### config.mk
export PLATFORM = asap7
export DESIGN_NAME = aha_tlx_multi_lane_output_capsule
export DESIGN_NICKNAME = d
export VERILOG_FILES = /design/src/rtl/aha_tlx_train_pkg.sv /design/src/rtl/aha_tlx_prbs7.sv /design/src/rtl/aha_tlx_multi_lane_output_capsule.sv
export SDC_FILE = /design/constraint.sdc
export NUM_CORES = 1
export LEC_CHECK = 0
export ABC_CLOCK_PERIOD_IN_PS = 600
export BUFFER_PORTS_ARGS = -buffer_cell BUFx2_ASAP7_75t_R
export CORE_ASPECT_RATIO = 1.75
export CORE_MARGIN = 1
export CORE_UTILIZATION = 35
export CORNER = WC
export DETAILED_ROUTE_END_ITERATION = 8
export SLEW_MARGIN = 20
export SYNTH_ARGS = -nofsm -noshare
export SYNTH_HDL_FRONTEND = slang
export SYNTH_SLANG_ARGS = --single-unit
### constraint.sdc
# times in ps, capacitances in fF
create_clock -name CLK -period 600 [get_ports CLK]
set_input_delay 30 -clock CLK [delete_from_list [all_inputs] [get_ports CLK]]
set_output_delay 30 -clock CLK [all_outputs]
set_load 5 [all_outputs]
### src/rtl/aha_tlx_train_pkg.sv
// aha_tlx_train_pkg: shared FSM state encoding and PRBS7 constants for the TLX training output stage
package aha_tlx_train_pkg;
    typedef enum logic [1:0] {
        ST_IDLE     = 2'd0,
        ST_TRAINING = 2'd1,
        ST_FINISH   = 2'd2
    } train_state_e;
    localparam logic [6:0] PRBS7_SEED   = 7'h7F;
    localparam int         PRBS7_TAP_HI = 6;
    localparam int         PRBS7_TAP_LO = 5;
endpackage

### src/rtl/aha_tlx_prbs7.sv
// aha_tlx_prbs7: Fibonacci PRBS7 (x^7+x^6+1) source, output bit 6; only built with AHA_TLX_TRAIN_PRBS_EN
module aha_tlx_prbs7
    import aha_tlx_train_pkg::*;
(
    input  logic CLK,
    input  logic RESETn,
    input  logic LOAD,
    input  logic ADVANCE,
    output logic BIT
);
    logic [6:0] lfsr;
    // reseed on load, otherwise shift one step per advance
    always_ff @(posedge CLK) begin
        if (!RESETn)
            lfsr <= PRBS7_SEED;
        else if (LOAD)
            lfsr <= PRBS7_SEED;
        else if (ADVANCE)
            lfsr <= {lfsr[5:0], lfsr[PRBS7_TAP_HI] ^ lfsr[PRBS7_TAP_LO]};
    end
    assign BIT = lfsr[6];
endmodule

### src/rtl/aha_tlx_multi_lane_output_capsule.sv
// aha_tlx_multi_lane_output_capsule: per-lane TLX passthrough or repeating training pattern; PRBS7 source under AHA_TLX_TRAIN_PRBS_EN
module aha_tlx_multi_lane_output_capsule
    import aha_tlx_train_pkg::*;
#(
    parameter int LANES = 4,
    parameter int SEQ_W = 32,
    parameter int CNT_W = 32
)
(
    input  logic             CLK,
    input  logic             RESETn,
    input  logic [LANES-1:0] D_IN,
    input  logic             START,
    input  logic             CLEAR,
    input  logic [SEQ_W-1:0] SEQUENCE,
    input  logic [CNT_W-1:0] LENGTH,
    input  logic             AUTO_STOP,
    input  logic [LANES-1:0] MODE,
    input  logic [LANES-1:0] LANE_INV,
`ifdef AHA_TLX_TRAIN_PRBS_EN
    input  logic             PATTERN_SEL,
`endif
    output logic             DONE,
    output logic             ACTIVE,
    output logic [CNT_W-1:0] SEQ_COUNT,
    output logic [LANES-1:0] D_OUT
);
    localparam int IDX_W = $clog2(SEQ_W);

    train_state_e     state, state_d;
    logic [IDX_W-1:0] idx;
    logic [LANES-1:0] tr;
    logic             start_q, clear_q, start_p, clear_p;
    logic             accept, training, at_len, done_w, tick, run_on, pat_bit;

    assign start_p  = START & ~start_q;
    assign clear_p  = CLEAR & ~clear_q;
    assign training = (state == ST_TRAINING);
    assign accept   = (state == ST_IDLE) & start_p & ~clear_p;
    assign at_len   = AUTO_STOP & (SEQ_COUNT == LENGTH);
    assign done_w   = training & at_len;
    assign run_on   = training & ~done_w & ~clear_p;
    assign tick     = training & (idx == IDX_W'(SEQ_W - 1));
    assign ACTIVE   = training & ~at_len;
    assign D_OUT    = (MODE & tr) | (~MODE & D_IN);

`ifdef AHA_TLX_TRAIN_PRBS_EN
    logic prbs_bit;
    aha_tlx_prbs7 u_prbs (
        .CLK     (CLK),
        .RESETn  (RESETn),
        .LOAD    (accept),
        .ADVANCE (training),
        .BIT     (prbs_bit)
    );
    assign pat_bit = PATTERN_SEL ? prbs_bit : SEQUENCE[idx];
`else
    assign pat_bit = SEQUENCE[idx];
`endif

    // next state: clear beats start in idle, clear beats completion in training
    always_comb begin
        state_d = (state == ST_IDLE)     ? (accept ? ST_TRAINING : ST_IDLE) :
                  (state == ST_TRAINING) ? (clear_p ? ST_IDLE : done_w ? ST_FINISH : ST_TRAINING) :
                                           ST_IDLE;
    end

    // previous START/CLEAR levels; zero in reset so a level held high out of reset still edges
    always_ff @(posedge CLK) begin
        if (!RESETn) begin
            start_q <= 1'b0;
            clear_q <= 1'b0;
        end else begin
            start_q <= START;
            clear_q <= CLEAR;
        end
    end

    // FSM, bit index, repetition count, sticky done and registered training bits
    always_ff @(posedge CLK) begin
        if (!RESETn) begin
            state     <= ST_IDLE;
            idx       <= '0;
            SEQ_COUNT <= '0;
            DONE      <= 1'b0;
            tr        <= '0;
        end else begin
            state     <= state_d;
            idx       <= run_on ? idx + IDX_W'(1) : '0;
            SEQ_COUNT <= (clear_p | accept) ? '0 : tick ? SEQ_COUNT + CNT_W'(1) : SEQ_COUNT;
            DONE      <= (clear_p | accept) ? 1'b0 : done_w ? 1'b1 : DONE;
            tr        <= run_on ? ({LANES{pat_bit}} ^ LANE_INV) : '0;
        end
    end
endmodule

==> key figures, run 1 <==
STA
  • Final Hold Fails: 0
  • Pins over their slew limit: 0
  • Clk_skew: 6.43 ps
  • Achievable frequency: 1710 MHz
  • Worst path setup slack after routing: 13.9 ps
  • Final hold slack: 2.39 ps
  • Setup violators final: 0
  • Final critical-path share of the clock period: 0.977
  • Post-layout min period: 586 ps
  • Transition at the pin with the smallest max-transition slack: 191 ps
  • Slew Limit Headroom: 0.404
  • Unrepaired setup endpoints after global routing: false
  • Total Negative Setup Slacks: 0 ps

Floorplan
  • Floorplan die width: 10.9 um
  • Core region area: 135 um^2
  • Initial core utilization: 0.356
  • Die Y: 17.5 um
  • I/O pin count: 119
  • Area enclosed by the die boundary: 190 um^2
  • Row count: 57

Worst setup path
  • Critical path buffer and inverter count: 1
  • Type of origin of the critical path: register
  • Critical path fanouts, max: 6
  • Library cell contributing the largest single delay on the critical path: DFFHQNx1_ASAP7_75t_R
  • List of cells traversed by the critical path: AO22x1 -> OR5x1 -> OR5x1 -> OR4x1 -> AND2x2 -> BUFx2
  • Biggest cell delay along the critical path: 116 ps
  • Endpoint required time on the critical path: 570 ps
  • Top cell by count, worst path: OR5x1_ASAP7_75t_R
  • Dominant delay contributor by cell family on the critical path: simple AND/OR/NAND/NOR gates
  • Crit path DAT: 556 ps
  • Category of the most critical setup path: register to output port
  • Nature of the critical path endpoint: output port

Layout
  • Filler cells: 765
  • Signed area change from the synthesized netlist to the final layout: 28.6%
  • Antenna diode count: 0
  • Fraction of layout cells with a size suffix above 1: 0.458
  • Number of nets at the end of the flow: 624

Placement
  • Number of port buffers: 118
  • Global placer's final weighted congestion: 0.601
  • Detailed placer's ending HPWL: 1120 um
  • Worst setup timing slack at the placement stage: 59.0 ps

Pwr
  • Sw power: 0.0348 mW
  • Leakage power of the design: 793 nW
  • Overall power after layout: 0.146 mW
  • Net switching fraction of the power: 0.238
  • Clock network fraction of design power: 0.342
  • Peak supply drop: 0.997 mV
  • Internal power: 0.111 mW
  • Total power divided by cell area: 2360 mW/mm^2
  • Sequential share of power: 0.491
  • Power share of the combinational group: 0.167

Route
  • 1st-pass router iterations: 2
  • Number of nets with antenna violations after routing: 0
  • Avg WL per Cell: 1.97 um
  • Via count of the routed design: 4,115
  • Post-route DRC: 0
  • Total detailed-routing wirelength: 1300 um
  • Vias per std cell: 6.25
  • DRT iter0 DRCs: 59

Global routing
  • Maximum number of pins on one net before global-route repair: 32
  • Number of global-route vias before repair: 4,127
  • First-pass GRT wire length: 1990 um
  • Overall fraction of global-route tracks in use: 0.0826
  • Total global routing overflow: 0

Yosys
  • Leading post-synthesis cells by instance count: INVx1_ASAP7_75t_R, DFFHQNx1_ASAP7_75t_R, NAND2x1_ASAP7_75t_R, OR3x1_ASAP7_75t_R, AND3x1_ASAP7_75t_R
  • Dominant synthesized flop cell: DFFHQNx1_ASAP7_75t_R
  • Seq/Total Area, Yosys: 0.278
  • Dominant cell by count in the synthesized netlist: INVx1_ASAP7_75t_R
  • Post-synthesis sequential element count: 46
  • Post-synthesis instance total: 405
  • Synth warnings: 1
  • Top cell type by total area after synthesis: DFFHQNx1_ASAP7_75t_R
  • Post-synthesis net count: 486
  • Top cells by area in the synthesized netlist: DFFHQNx1_ASAP7_75t_R, XNOR2x2_ASAP7_75t_R, INVx1_ASAP7_75t_R
  • Yosys top cell area share: 0.278
  • Syn Area/Cell: 0.119 um^2
  • Async set-reset flop share out of synthesis: 0
  • Netlist Area Pre-Place: 48.2 um^2
  • Number of distinct library cells after synthesis: 34

Clocking
  • Source-to-sink clock delay at the later pin of the worst-skew pair: 85 ps
  • Clock Sinks: 46
  • Htree depth: 2
  • Clock buffer depth: 2
  • Clock tree from TritonCTS: built
  • Total CTS buffers: 5
  • Cell chosen for the clock root: BUFx4_ASAP7_75t_R
  • Clock-pin slew reported for the worst setup and hold paths after clock tree synthesis: 41 ps

Run status
  • Result of the run: complete, no violations

Job
  • Max-cap check violation count: 0

Min path
  • Hold Crit Class: input pin to register
-- path summary, 6_finish.rpt --
check                 from            end  slack, ps  cells after the start
max          SEQ_COUNT[23]         ACTIVE         14                      6
min            LANE_INV[0]          tr[0]          2                      4
max reg2reg  SEQ_COUNT[16]  SEQ_COUNT[31]         27                      7
min reg2reg           DONE           DONE         81                      1
-- through the flow --
stage / instance area [um^2] / instances / utilization
final: 62.0 / 658 / 0.457
after global routing: 62.0 / 658 / 0.457
after CTS: 61.2 / 649 / 0.452
after detailed placement: 59.2 / 629 / 0.437
after global placement: 59.2 / 629 / 0.437
after floorplan: 48.2 / 405 / -
-- layout by cell type (no fill, tap or decap), drive strengths merged, types with 3 or more instances in the layout --
| cell type | n |
|---|---|
| AND2 | 23 |
| AND3 | 25 |
| AO21 | 6 |
| AO22 | 10 |
| AO221 | 4 |
| AO31 | 3 |
| BUF | 166 |
| DFFHQN | 46 |
| INV | 69 |
| NAND2 | 30 |
| NOR2 | 14 |
| OA211 | 13 |
| OAI21 | 18 |
| OAI22 | 7 |
| OR2 | 4 |
| OR3 | 28 |
| OR4 | 20 |
| OR5 | 18 |
| XNOR2 | 28 |
-- state kept, by name, summed over array words and instances (netlist names) --
name       flops
start_q        1
idx            5
state          2
DONE           1
SEQ_COUNT     32
clear_q        1
tr             4
-- worst register-to-register path, stage by stage, from the launching register on --
cell and delay [ps]:
DFFHQNx1_ASAP7_75t_R 111, BUFx2_ASAP7_75t_R 46, OR4x1_ASAP7_75t_R 71, OR2x4_ASAP7_75t_R 57, OR5x1_ASAP7_75t_R 118, OR5x1_ASAP7_75t_R 96, XNOR2x1_ASAP7_75t_R 25, AND2x4_ASAP7_75t_R 33
-- per-layer routing --
| layer | vias to the layer above | wire, um | GRT usage | share of wire |
|---|---|---|---|---|
| M1 | 1666 | - | - | - |
| M2 | 2142 | 382 | 0.132 | 0.29 |
| M3 | 234 | 740 | 0.201 | 0.57 |
| M4 | 73 | 98 | 0.0251 | 0.076 |
| M5 | 0 | 75 | 0.0398 | 0.058 |
| M6 | 0 | 0 | 0 | 0 |
| M7 | - | 0 | 0 | 0 |
-- cell families (layout without fill, tap and decap cells) --
| family | count (synthesis) | after routing | share of synthesized area |
|---|---|---|---|
| XOR/XNOR | 29 | 29 | 0.0978 |
| flip-flops | 46 | 46 | 0.278 |
| buffers and inverters | 96 | 235 | 0.111 |
| AO/OA/AOI/OAI | 69 | 69 | 0.191 |
| AND/OR/NAND/NOR | 165 | 165 | 0.322 |
-- power by group through the flow --
stage / registers (mW) / logic [mW] / clock network (mW)
after floorplan: 0.0750 / 0.0125 / 0
after global placement: 0.0750 / 0.0232 / 0
after detailed placement: 0.0750 / 0.0233 / 0
after CTS: 0.0719 / 0.0244 / 0.0508
after global routing: 0.0719 / 0.0255 / 0.0529
final: 0.0719 / 0.0244 / 0.0501
-- repair_timing --
| item | 4_1_cts | 5_1_grt |
|---|---|---|
| endpoints found under the hold margin | 8 | 0 |
| setup buffers | 0 | 10 |
| gates resized for setup | 2 | 2 |
| pin swaps | 0 | 1 |
| endpoints found under the setup margin | 1 | 1 |
| hold buffers | 12 | 0 |
-- layout make-up --
type	instances	area, um^2	area share
clock buffers	7	1.02	0.0165
clock inverters	1	0.0729	0.00118
inverters	68	2.97	0.0480
multi-input cells	263	29.4	0.475
flip-flops and latches	46	13.5	0.217
well taps	114	3.32	0.0537
repair buffers	159	11.7	0.189
No activity file was read; power rests on OpenSTA's default activity.
==> run 2: changes to the inputs <==
Settings changed: CORE_UTILIZATION 35 to 51, PLACE_DENSITY set to 0.8.
==> key figures, run 2 (synthesis gave the netlist of run 1 again) <==
STA
  • Pins over their slew limit: 0 (unchanged)
  • Unrepaired setup endpoints after global routing: false (unchanged)
  • Final Hold Fails: 0 (unchanged)
  • Setup violators final: 0 (unchanged)
  • Achievable frequency: 1710 MHz (about the same)
  • Post-layout min period: 585 ps (was 586 ps)
  • Clk_skew: 6.33 ps (was 6.43 ps)
  • Total Negative Setup Slacks: 0 ps (unchanged)
  • Slew Limit Headroom: 0.436 (was 0.404)
  • Transition at the pin with the smallest max-transition slack: 181 ps (was 191 ps)
  • Final critical-path share of the clock period: 0.975 (was 0.977)

Layout
  • Commonest cells after routing, fill and taps aside: BUFx2_ASAP7_75t_R, INVx1_ASAP7_75t_R, DFFHQNx1_ASAP7_75t_R (unchanged)
  • Antenna diode count: 0 (unchanged)
  • Register with the most flip-flops: SEQ_COUNT (unchanged)
  • Signed area change from the synthesized netlist to the final layout: 26.5% (was 28.6%)
  • Registers with the most flip-flops: SEQ_COUNT x32, idx x5, tr x4 (unchanged)
  • Filler cells: 511 (was 765)
  • Number of flip-flops under the largest register name: 32 (unchanged)
  • Fin cells: 638 (was 658)
  • Most frequent standard cell in the layout excluding fill and tap cells: BUFx2_ASAP7_75t_R (unchanged)
  • Fraction of layout cells with a size suffix above 1: 0.460 (was 0.458)
  • Number of nets at the end of the flow: 625 (was 624)

Route
  • Total detailed-routing wirelength: 1200 um (was 1300 um)
  • DRT iter0 DRCs: 45 (was 59)
  • Number of nets with antenna violations after routing: 0 (unchanged)
  • 1st-pass router iterations: 4 (was 2)
  • Vias per std cell: 6.54 (was 6.25)
  • Post-route DRC: 0 (unchanged)
  • Avg WL per Cell: 1.88 um (was 1.97 um)
  • Via count of the routed design: 4,171 (was 4,115)

Floorplan
  • I/O pin count: 119 (unchanged)
  • Row count: 47 (was 57)
  • Area enclosed by the die boundary: 139 um^2 (was 190 um^2)
  • Floorplan die width: 9.35 um (was 10.9 um)
  • Core region area: 92.5 um^2 (was 135 um^2)
  • Initial core utilization: 0.521 (was 0.356)
  • Die Y: 14.9 um (was 17.5 um)

Min path
  • Hold Crit Class: input pin to register (unchanged)

Clocking
  • Clock buffer depth: 2 (unchanged)
  • Source-to-sink clock delay at the later pin of the worst-skew pair: 84 ps (was 85 ps)
  • Htree depth: 2 (unchanged)
  • Clock Sinks: 46 (unchanged)
  • Total CTS buffers: 5 (unchanged)
  • Clock tree from TritonCTS: built (unchanged)
  • Clock-pin slew reported for the worst setup and hold paths after clock tree synthesis: 37 ps (was 41 ps)
  • Cell chosen for the clock root: BUFx4_ASAP7_75t_R (unchanged)

Run status
  • Result of the run: complete, no violations (unchanged)

Global routing
  • First-pass GRT wire length: 1880 um (was 1990 um)
  • Number of global-route vias before repair: 4,120 (was 4,127)
  • Overall fraction of global-route tracks in use: 0.106 (was 0.0826)
  • Total global routing overflow: 0 (unchanged)
  • Maximum number of pins on one net before global-route repair: 32 (unchanged)

Placement
  • Number of placed cells counting well taps: 607 (was 629)
  • Number of port buffers: 118 (unchanged)
  • Detailed placer's ending HPWL: 1000 um (was 1120 um)
  • Global placer's final weighted congestion: 0.673 (was 0.601)

Worst setup path
  • List of cells traversed by the critical path: AO22x1 -> OR5x1 -> OR5x1 -> OR4x1 -> AND2x2 -> BUFx2 (unchanged)
  • Type of origin of the critical path: register (unchanged)
  • Crit path DAT: 555 ps (was 556 ps)
  • Endpoint required time on the critical path: 570 ps (about the same)
  • Category of the most critical setup path: register to output port (unchanged)
  • Top cell by count, worst path: OR5x1_ASAP7_75t_R (unchanged)
  • Library cell contributing the largest single delay on the critical path: DFFHQNx2_ASAP7_75t_R (was DFFHQNx1_ASAP7_75t_R)
  • Biggest cell delay along the critical path: 119 ps (was 116 ps)
  • Critical path fanouts, max: 7 (was 6)
  • Nature of the critical path endpoint: output port (unchanged)

Pwr
  • Clock network fraction of design power: 0.271 (was 0.342)
  • Peak supply drop: 0.983 mV (was 0.997 mV)
  • Sequential share of power: 0.545 (was 0.491)
  • Power share of the combinational group: 0.184 (was 0.167)
  • Internal power: 0.0986 mW (was 0.111 mW)
  • Total power divided by cell area: 2170 mW/mm^2 (was 2360 mW/mm^2)
  • Leakage power of the design: 782 nW (was 793 nW)
  • Net switching fraction of the power: 0.247 (was 0.238)
  • Sw power: 0.0327 mW (was 0.0348 mW)

Job
  • Max-cap check violation count: 0 (unchanged)
==> run 2: worst max-delay path, delay by kind of cell, from the launching register on <==
family	cells	cell delay [ps]
and+or+nand+nor	4	257
DFF	1	119
AOI/OAI and AO/OA	1	51
buffers and inverters	1	41
==> run 2: final cells by class <==
| class | count | area (um^2) | share of cell area |
|---|---|---|---|
| Clock buffer | 7 | 0.656 | 0.0108 |
| Tap cell | 94 | 2.74 | 0.0450 |
| Sequential cell | 46 | 13.5 | 0.221 |
| Timing Repair Buffer | 160 | 11.7 | 0.192 |
| Inverter | 68 | 2.97 | 0.0488 |
| Multi-Input combinational cell | 263 | 29.4 | 0.483 |
==> run 2: per-stage QoR <==
step	total power [mW]	hold slack (ps)	util	instance area (um^2)	worst slack [ps]
floorplan	0.0875	33.3	-	48.2	48.2
global placement	0.0978	69.3	0.632	58.5	67.3
detailed placement	0.0980	70.0	0.632	58.5	60.7
CTS	0.132	0.346	0.646	59.8	1.61
global route	0.136	1.18	0.659	60.9	2.10
finish	0.132	3.01	0.659	60.9	15.3
==> run 2: per-layer routing <==
layer / GRT usage / part of all wire / wire, um
M2: 0.167 / 0.27 / 328
M5: 0.0657 / 0.084 / 100
M3: 0.239 / 0.53 / 637
M4: 0.0395 / 0.11 / 129
M6: 0 / 0 / 0
M7: 0 / 0 / 0
==> run 2: path summary, 6_finish.rpt <==
path / slack [ps] / end / startpoint / cells past startpoint
hold / removal: 3 / tr[1] / LANE_INV[1] / 4
hold reg to reg: 80 / DONE / DONE / 1
setup reg to reg: 44 / SEQ_COUNT[31] / SEQ_COUNT[2] / 7
setup / recovery: 15 / ACTIVE / SEQ_COUNT[21] / 6
==> run 2: repair_timing <==
item	4_1_cts	5_1_grt
setup endpoints to repair	0	1
setup buffers	0	12
hold buffers	9	3
resized for setup	0	4
hold endpoints to repair	8	3
==> run 2: power groups by stage <==
stage | Combinational [mW] | Clock (mW) | Sequential, mW
after floorplan | 0.0125 | 0 | 0.0750
after global placement | 0.0228 | 0 | 0.0750
after detailed placement | 0.0230 | 0 | 0.0750
after CTS | 0.0238 | 0.0363 | 0.0720
after global routing | 0.0253 | 0.0384 | 0.0719
final | 0.0243 | 0.0359 | 0.0720
==> run 3: changes to the inputs <==
Settings changed: ABC_CLOCK_PERIOD_IN_PS 600 to 694, PLACE_DENSITY 0.8 to 0.81, SYNTH_HIERARCHICAL set to 1, SYNTH_MINIMUM_KEEP_SIZE set to 0.
Clock period 600 ps to 694 ps, I/O delays scaled along.
==> key figures, run 3 <==
Run status
  • Result of the run: complete, no violations (unchanged)

STA
  • Pins over their slew limit: 0 (unchanged)
  • Clk_skew: 5.04 ps (was 6.33 ps)
  • Achievable frequency: 1610 MHz
  • Post-layout min period: 620 ps
  • Total Negative Setup Slacks: 0 ps (unchanged)
  • Slew Limit Headroom: 0.435 (was 0.436)
  • Setup violators final: 0 (unchanged)
  • Final Hold Fails: 0 (unchanged)
  • Final critical-path share of the clock period: 0.894
  • Transition at the pin with the smallest max-transition slack: 181 ps (about the same)
  • Unrepaired setup endpoints after global routing: false (unchanged)

Layout
  • Flip-flop and latch area: 13.4 um^2 (was 13.5 um^2)
  • Fin cells: 574 (was 638)
  • Signed area change from the synthesized netlist to the final layout: 26.4% (was 26.5%)
  • Commonest cells after routing, fill and taps aside: BUFx2_ASAP7_75t_R, INVx1_ASAP7_75t_R, DFFHQNx1_ASAP7_75t_R (unchanged)
  • Most frequent standard cell in the layout excluding fill and tap cells: BUFx2_ASAP7_75t_R (unchanged)
  • Antenna diode count: 0 (unchanged)
  • Fraction of layout cells with a size suffix above 1: 0.475 (was 0.460)
  • Number of flip-flops under the largest register name: 32 (unchanged)
  • Number of nets at the end of the flow: 565 (was 625)
  • Filler cells: 451 (was 511)
  • Area of combinational cells with multiple inputs: 26.6 um^2 (was 29.4 um^2)
  • Registers with the most flip-flops: SEQ_COUNT x32, idx x5, tr x4 (unchanged)
  • Register with the most flip-flops: SEQ_COUNT (unchanged)

Worst setup path
  • Dominant delay contributor by cell family on the critical path: simple AND/OR/NAND/NOR gates (unchanged)
  • Type of origin of the critical path: register (unchanged)
  • Nature of the critical path endpoint: register (was output port)
  • Endpoint required time on the critical path: 756 ps (was 570 ps)
  • Biggest cell delay along the critical path: 127 ps (was 119 ps)
  • Library cell contributing the largest single delay on the critical path: OR5x1_ASAP7_75t_R (was DFFHQNx2_ASAP7_75t_R)
  • Critical path fanouts, max: 12 (was 7)
  • List of cells traversed by the critical path: OR4x2 -> OR4x2 -> OR5x1 -> OR5x1 -> OAI21x1 -> AND3x2 (was AO22x1 -> OR5x1 -> OR5x1 -> OR4x1 -> AND2x2 -> BUFx2)
  • Crit path DAT: 682 ps (was 555 ps)
  • Critical path buffer and inverter count: 0 (was 1)
  • Category of the most critical setup path: register to register (was register to output port)

Floorplan
  • Die Y: 14.3 um (was 14.9 um)
  • I/O pin count: 119 (unchanged)
  • Initial core utilization: 0.521 (about the same)
  • Floorplan die width: 9.03 um (was 9.35 um)
  • Core region area: 84.6 um^2 (was 92.5 um^2)
  • Row count: 45 (was 47)
  • Area enclosed by the die boundary: 129 um^2 (was 139 um^2)

Yosys
  • Netlist Area Pre-Place: 44.1 um^2 (was 48.2 um^2)
  • Top cells by area in the synthesized netlist: DFFHQNx1_ASAP7_75t_R, XNOR2x2_ASAP7_75t_R, INVx1_ASAP7_75t_R (unchanged)
  • Yosys top cell area share: 0.304 (was 0.278)
  • Async set-reset flop share out of synthesis: 0 (unchanged)
  • Dominant synthesized flop cell: DFFHQNx1_ASAP7_75t_R (unchanged)
  • Synth warnings: 32 (was 1)
  • Post-synthesis instance total: 361 (was 405)
  • Leading post-synthesis cells by instance count: INVx1_ASAP7_75t_R, DFFHQNx1_ASAP7_75t_R, XNOR2x2_ASAP7_75t_R, NAND2x1_ASAP7_75t_R, OR3x1_ASAP7_75t_R (was INVx1_ASAP7_75t_R, DFFHQNx1_ASAP7_75t_R, NAND2x1_ASAP7_75t_R, OR3x1_ASAP7_75t_R, AND3x1_ASAP7_75t_R)
  • Post-synthesis sequential element count: 46 (unchanged)
  • Syn Area/Cell: 0.122 um^2 (was 0.119 um^2)
  • Seq/Total Area, Yosys: 0.304 (was 0.278)
  • Top cell type by total area after synthesis: DFFHQNx1_ASAP7_75t_R (unchanged)
  • Number of distinct library cells after synthesis: 35 (was 34)
  • Post-synthesis net count: 442 (was 486)
  • Dominant cell by count in the synthesized netlist: INVx1_ASAP7_75t_R (unchanged)

Clocking
  • Clock buffer depth: 2 (unchanged)
  • Resized cells post-CTS: 0 (unchanged)
  • Buffers inserted during post-CTS setup optimization: 0 (unchanged)
  • Htree depth: 2 (unchanged)
  • Clock-pin slew reported for the worst setup and hold paths after clock tree synthesis: 37 ps (about the same)
  • Clock Sinks: 46 (unchanged)
  • Source-to-sink clock delay at the later pin of the worst-skew pair: 82 ps (was 84 ps)
  • Clock tree from TritonCTS: built (unchanged)
  • Cell chosen for the clock root: BUFx4_ASAP7_75t_R (unchanged)
  • Quantity of hold-fixing buffers added after cts: 9 (unchanged)
  • Total CTS buffers: 5 (unchanged)

Placement
  • Number of port buffers: 118 (unchanged)
  • Global placer's final weighted congestion: 0.571 (was 0.673)
  • Number of placed cells counting well taps: 558 (was 607)
  • Detailed placer's ending HPWL: 830 um (was 1000 um)

Global routing
  • Overall fraction of global-route tracks in use: 0.0939 (was 0.106)
  • Total global routing overflow: 0 (unchanged)
  • Number of global-route vias before repair: 3,500 (was 4,120)
  • First-pass GRT wire length: 1540 um (was 1880 um)
  • Maximum number of pins on one net before global-route repair: 31 (was 32)

Pwr
  • Sequential share of power: 0.554 (was 0.545)
  • Peak supply drop: 0.703 mV (was 0.983 mV)
  • Power share of the combinational group: 0.172 (was 0.184)
  • Net switching fraction of the power: 0.236 (was 0.247)
  • Sw power: 0.0265 mW (was 0.0327 mW)
  • Total power divided by cell area: 2020 mW/mm^2 (was 2170 mW/mm^2)
  • Internal power: 0.0852 mW (was 0.0986 mW)
  • Clock network fraction of design power: 0.273 (was 0.271)
  • Leakage power of the design: 710 nW (was 782 nW)

Route
  • Via count of the routed design: 3,481 (was 4,171)
  • DRT iter0 DRCs: 57 (was 45)
  • 1st-pass router iterations: 3 (was 4)
  • Number of nets with antenna violations after routing: 0 (unchanged)
  • Total detailed-routing wirelength: 971 um (was 1200 um)
  • Vias per std cell: 6.06 (was 6.54)
  • Post-route DRC: 0 (unchanged)
  • Avg WL per Cell: 1.69 um (was 1.88 um)

Job
  • Max-cap check violation count: 0 (unchanged)

Min path
  • Hold Crit Class: input pin to register (unchanged)
==> run 3: cell count changes after synthesis, moves of 5 or more <==
cell	delta
NOR2x1_ASAP7_75t_R	-11
BUFx2_ASAP7_75t_R	-8
OR5x1_ASAP7_75t_R	-8
XNOR2x2_ASAP7_75t_R	+6
AO22x1_ASAP7_75t_R	-5
==> run 3: area by class of cell <==
class	instances	share of cell area
Sequential cell	46	0.241
Multi-Input combinational cell	234	0.476
Clock buffer	7	0.0118
Inverter	64	0.0502
Tap cell	90	0.0471
Timing Repair Buffer	133	0.174
==> run 3: per-layer routing <==
metal,GRT usage,vias up,routed length [um]
M1,-,1456,-
M6,0,0,0
M3,0.218,199,545
M5,0.0472,0,63
M4,0.0339,59,88
M7,0,-,0
M2,0.152,1767,274
==> run 3: worst register-to-register path, stage delays in order, from the launching register on <==
cell and delay [ps]:
DFFHQNx1_ASAP7_75t_R 115, OR4x2_ASAP7_75t_R 88, OR4x2_ASAP7_75t_R 92, OR5x1_ASAP7_75t_R 127, OR5x1_ASAP7_75t_R 109, OAI21x1_ASAP7_75t_R 25, AND3x2_ASAP7_75t_R 44
==> run 3: per-stage QoR <==
step / setup WS (ps) / power (mW) / util / hold slack, ps / instance area (um^2)
detailed placement: 80.4 / 0.0836 / 0.643 / 73.9 / 54.4
finish: 73.5 / 0.112 / 0.659 / 6.46 / 55.7
floorplan: 134 / 0.0755 / - / 38.0 / 44.1
global placement: 87.1 / 0.0834 / 0.643 / 73.9 / 54.4
global route: 56.2 / 0.115 / 0.659 / 4.45 / 55.7
CTS: 70.5 / 0.113 / 0.659 / 5.22 / 55.7
==> run 3: power by group through the flow <==
stage / clock network (mW) / logic, mW / registers (mW)
floorplan: 0 / 0.0106 / 0.0649
global route: 0.0328 / 0.0203 / 0.0622
CTS: 0.0311 / 0.0194 / 0.0623
finish: 0.0307 / 0.0194 / 0.0623
global placement: 0 / 0.0186 / 0.0649
detailed placement: 0 / 0.0188 / 0.0649
==> run 3: final timing paths <==
check	from	to	slack, ps	cells past startpoint
setup / recovery	idx[3]	SEQ_COUNT[31]	74	6
hold / removal	LANE_INV[1]	tr[1]	6	4
setup reg to reg	idx[3]	SEQ_COUNT[31]	74	6
hold reg to reg	DONE	DONE	78	1
==> run 3: kinds of logic after synthesis <==
| logic type | count (synthesis) | synth area share |
|---|---|---|
| DFF | 46 | 0.304 |
| xor gates and xnor gates | 36 | 0.133 |
| AOI/OAI and AO/OA | 53 | 0.161 |
| buffers and inverters | 81 | 0.0939 |
| and+or+nand+nor | 145 | 0.308 |
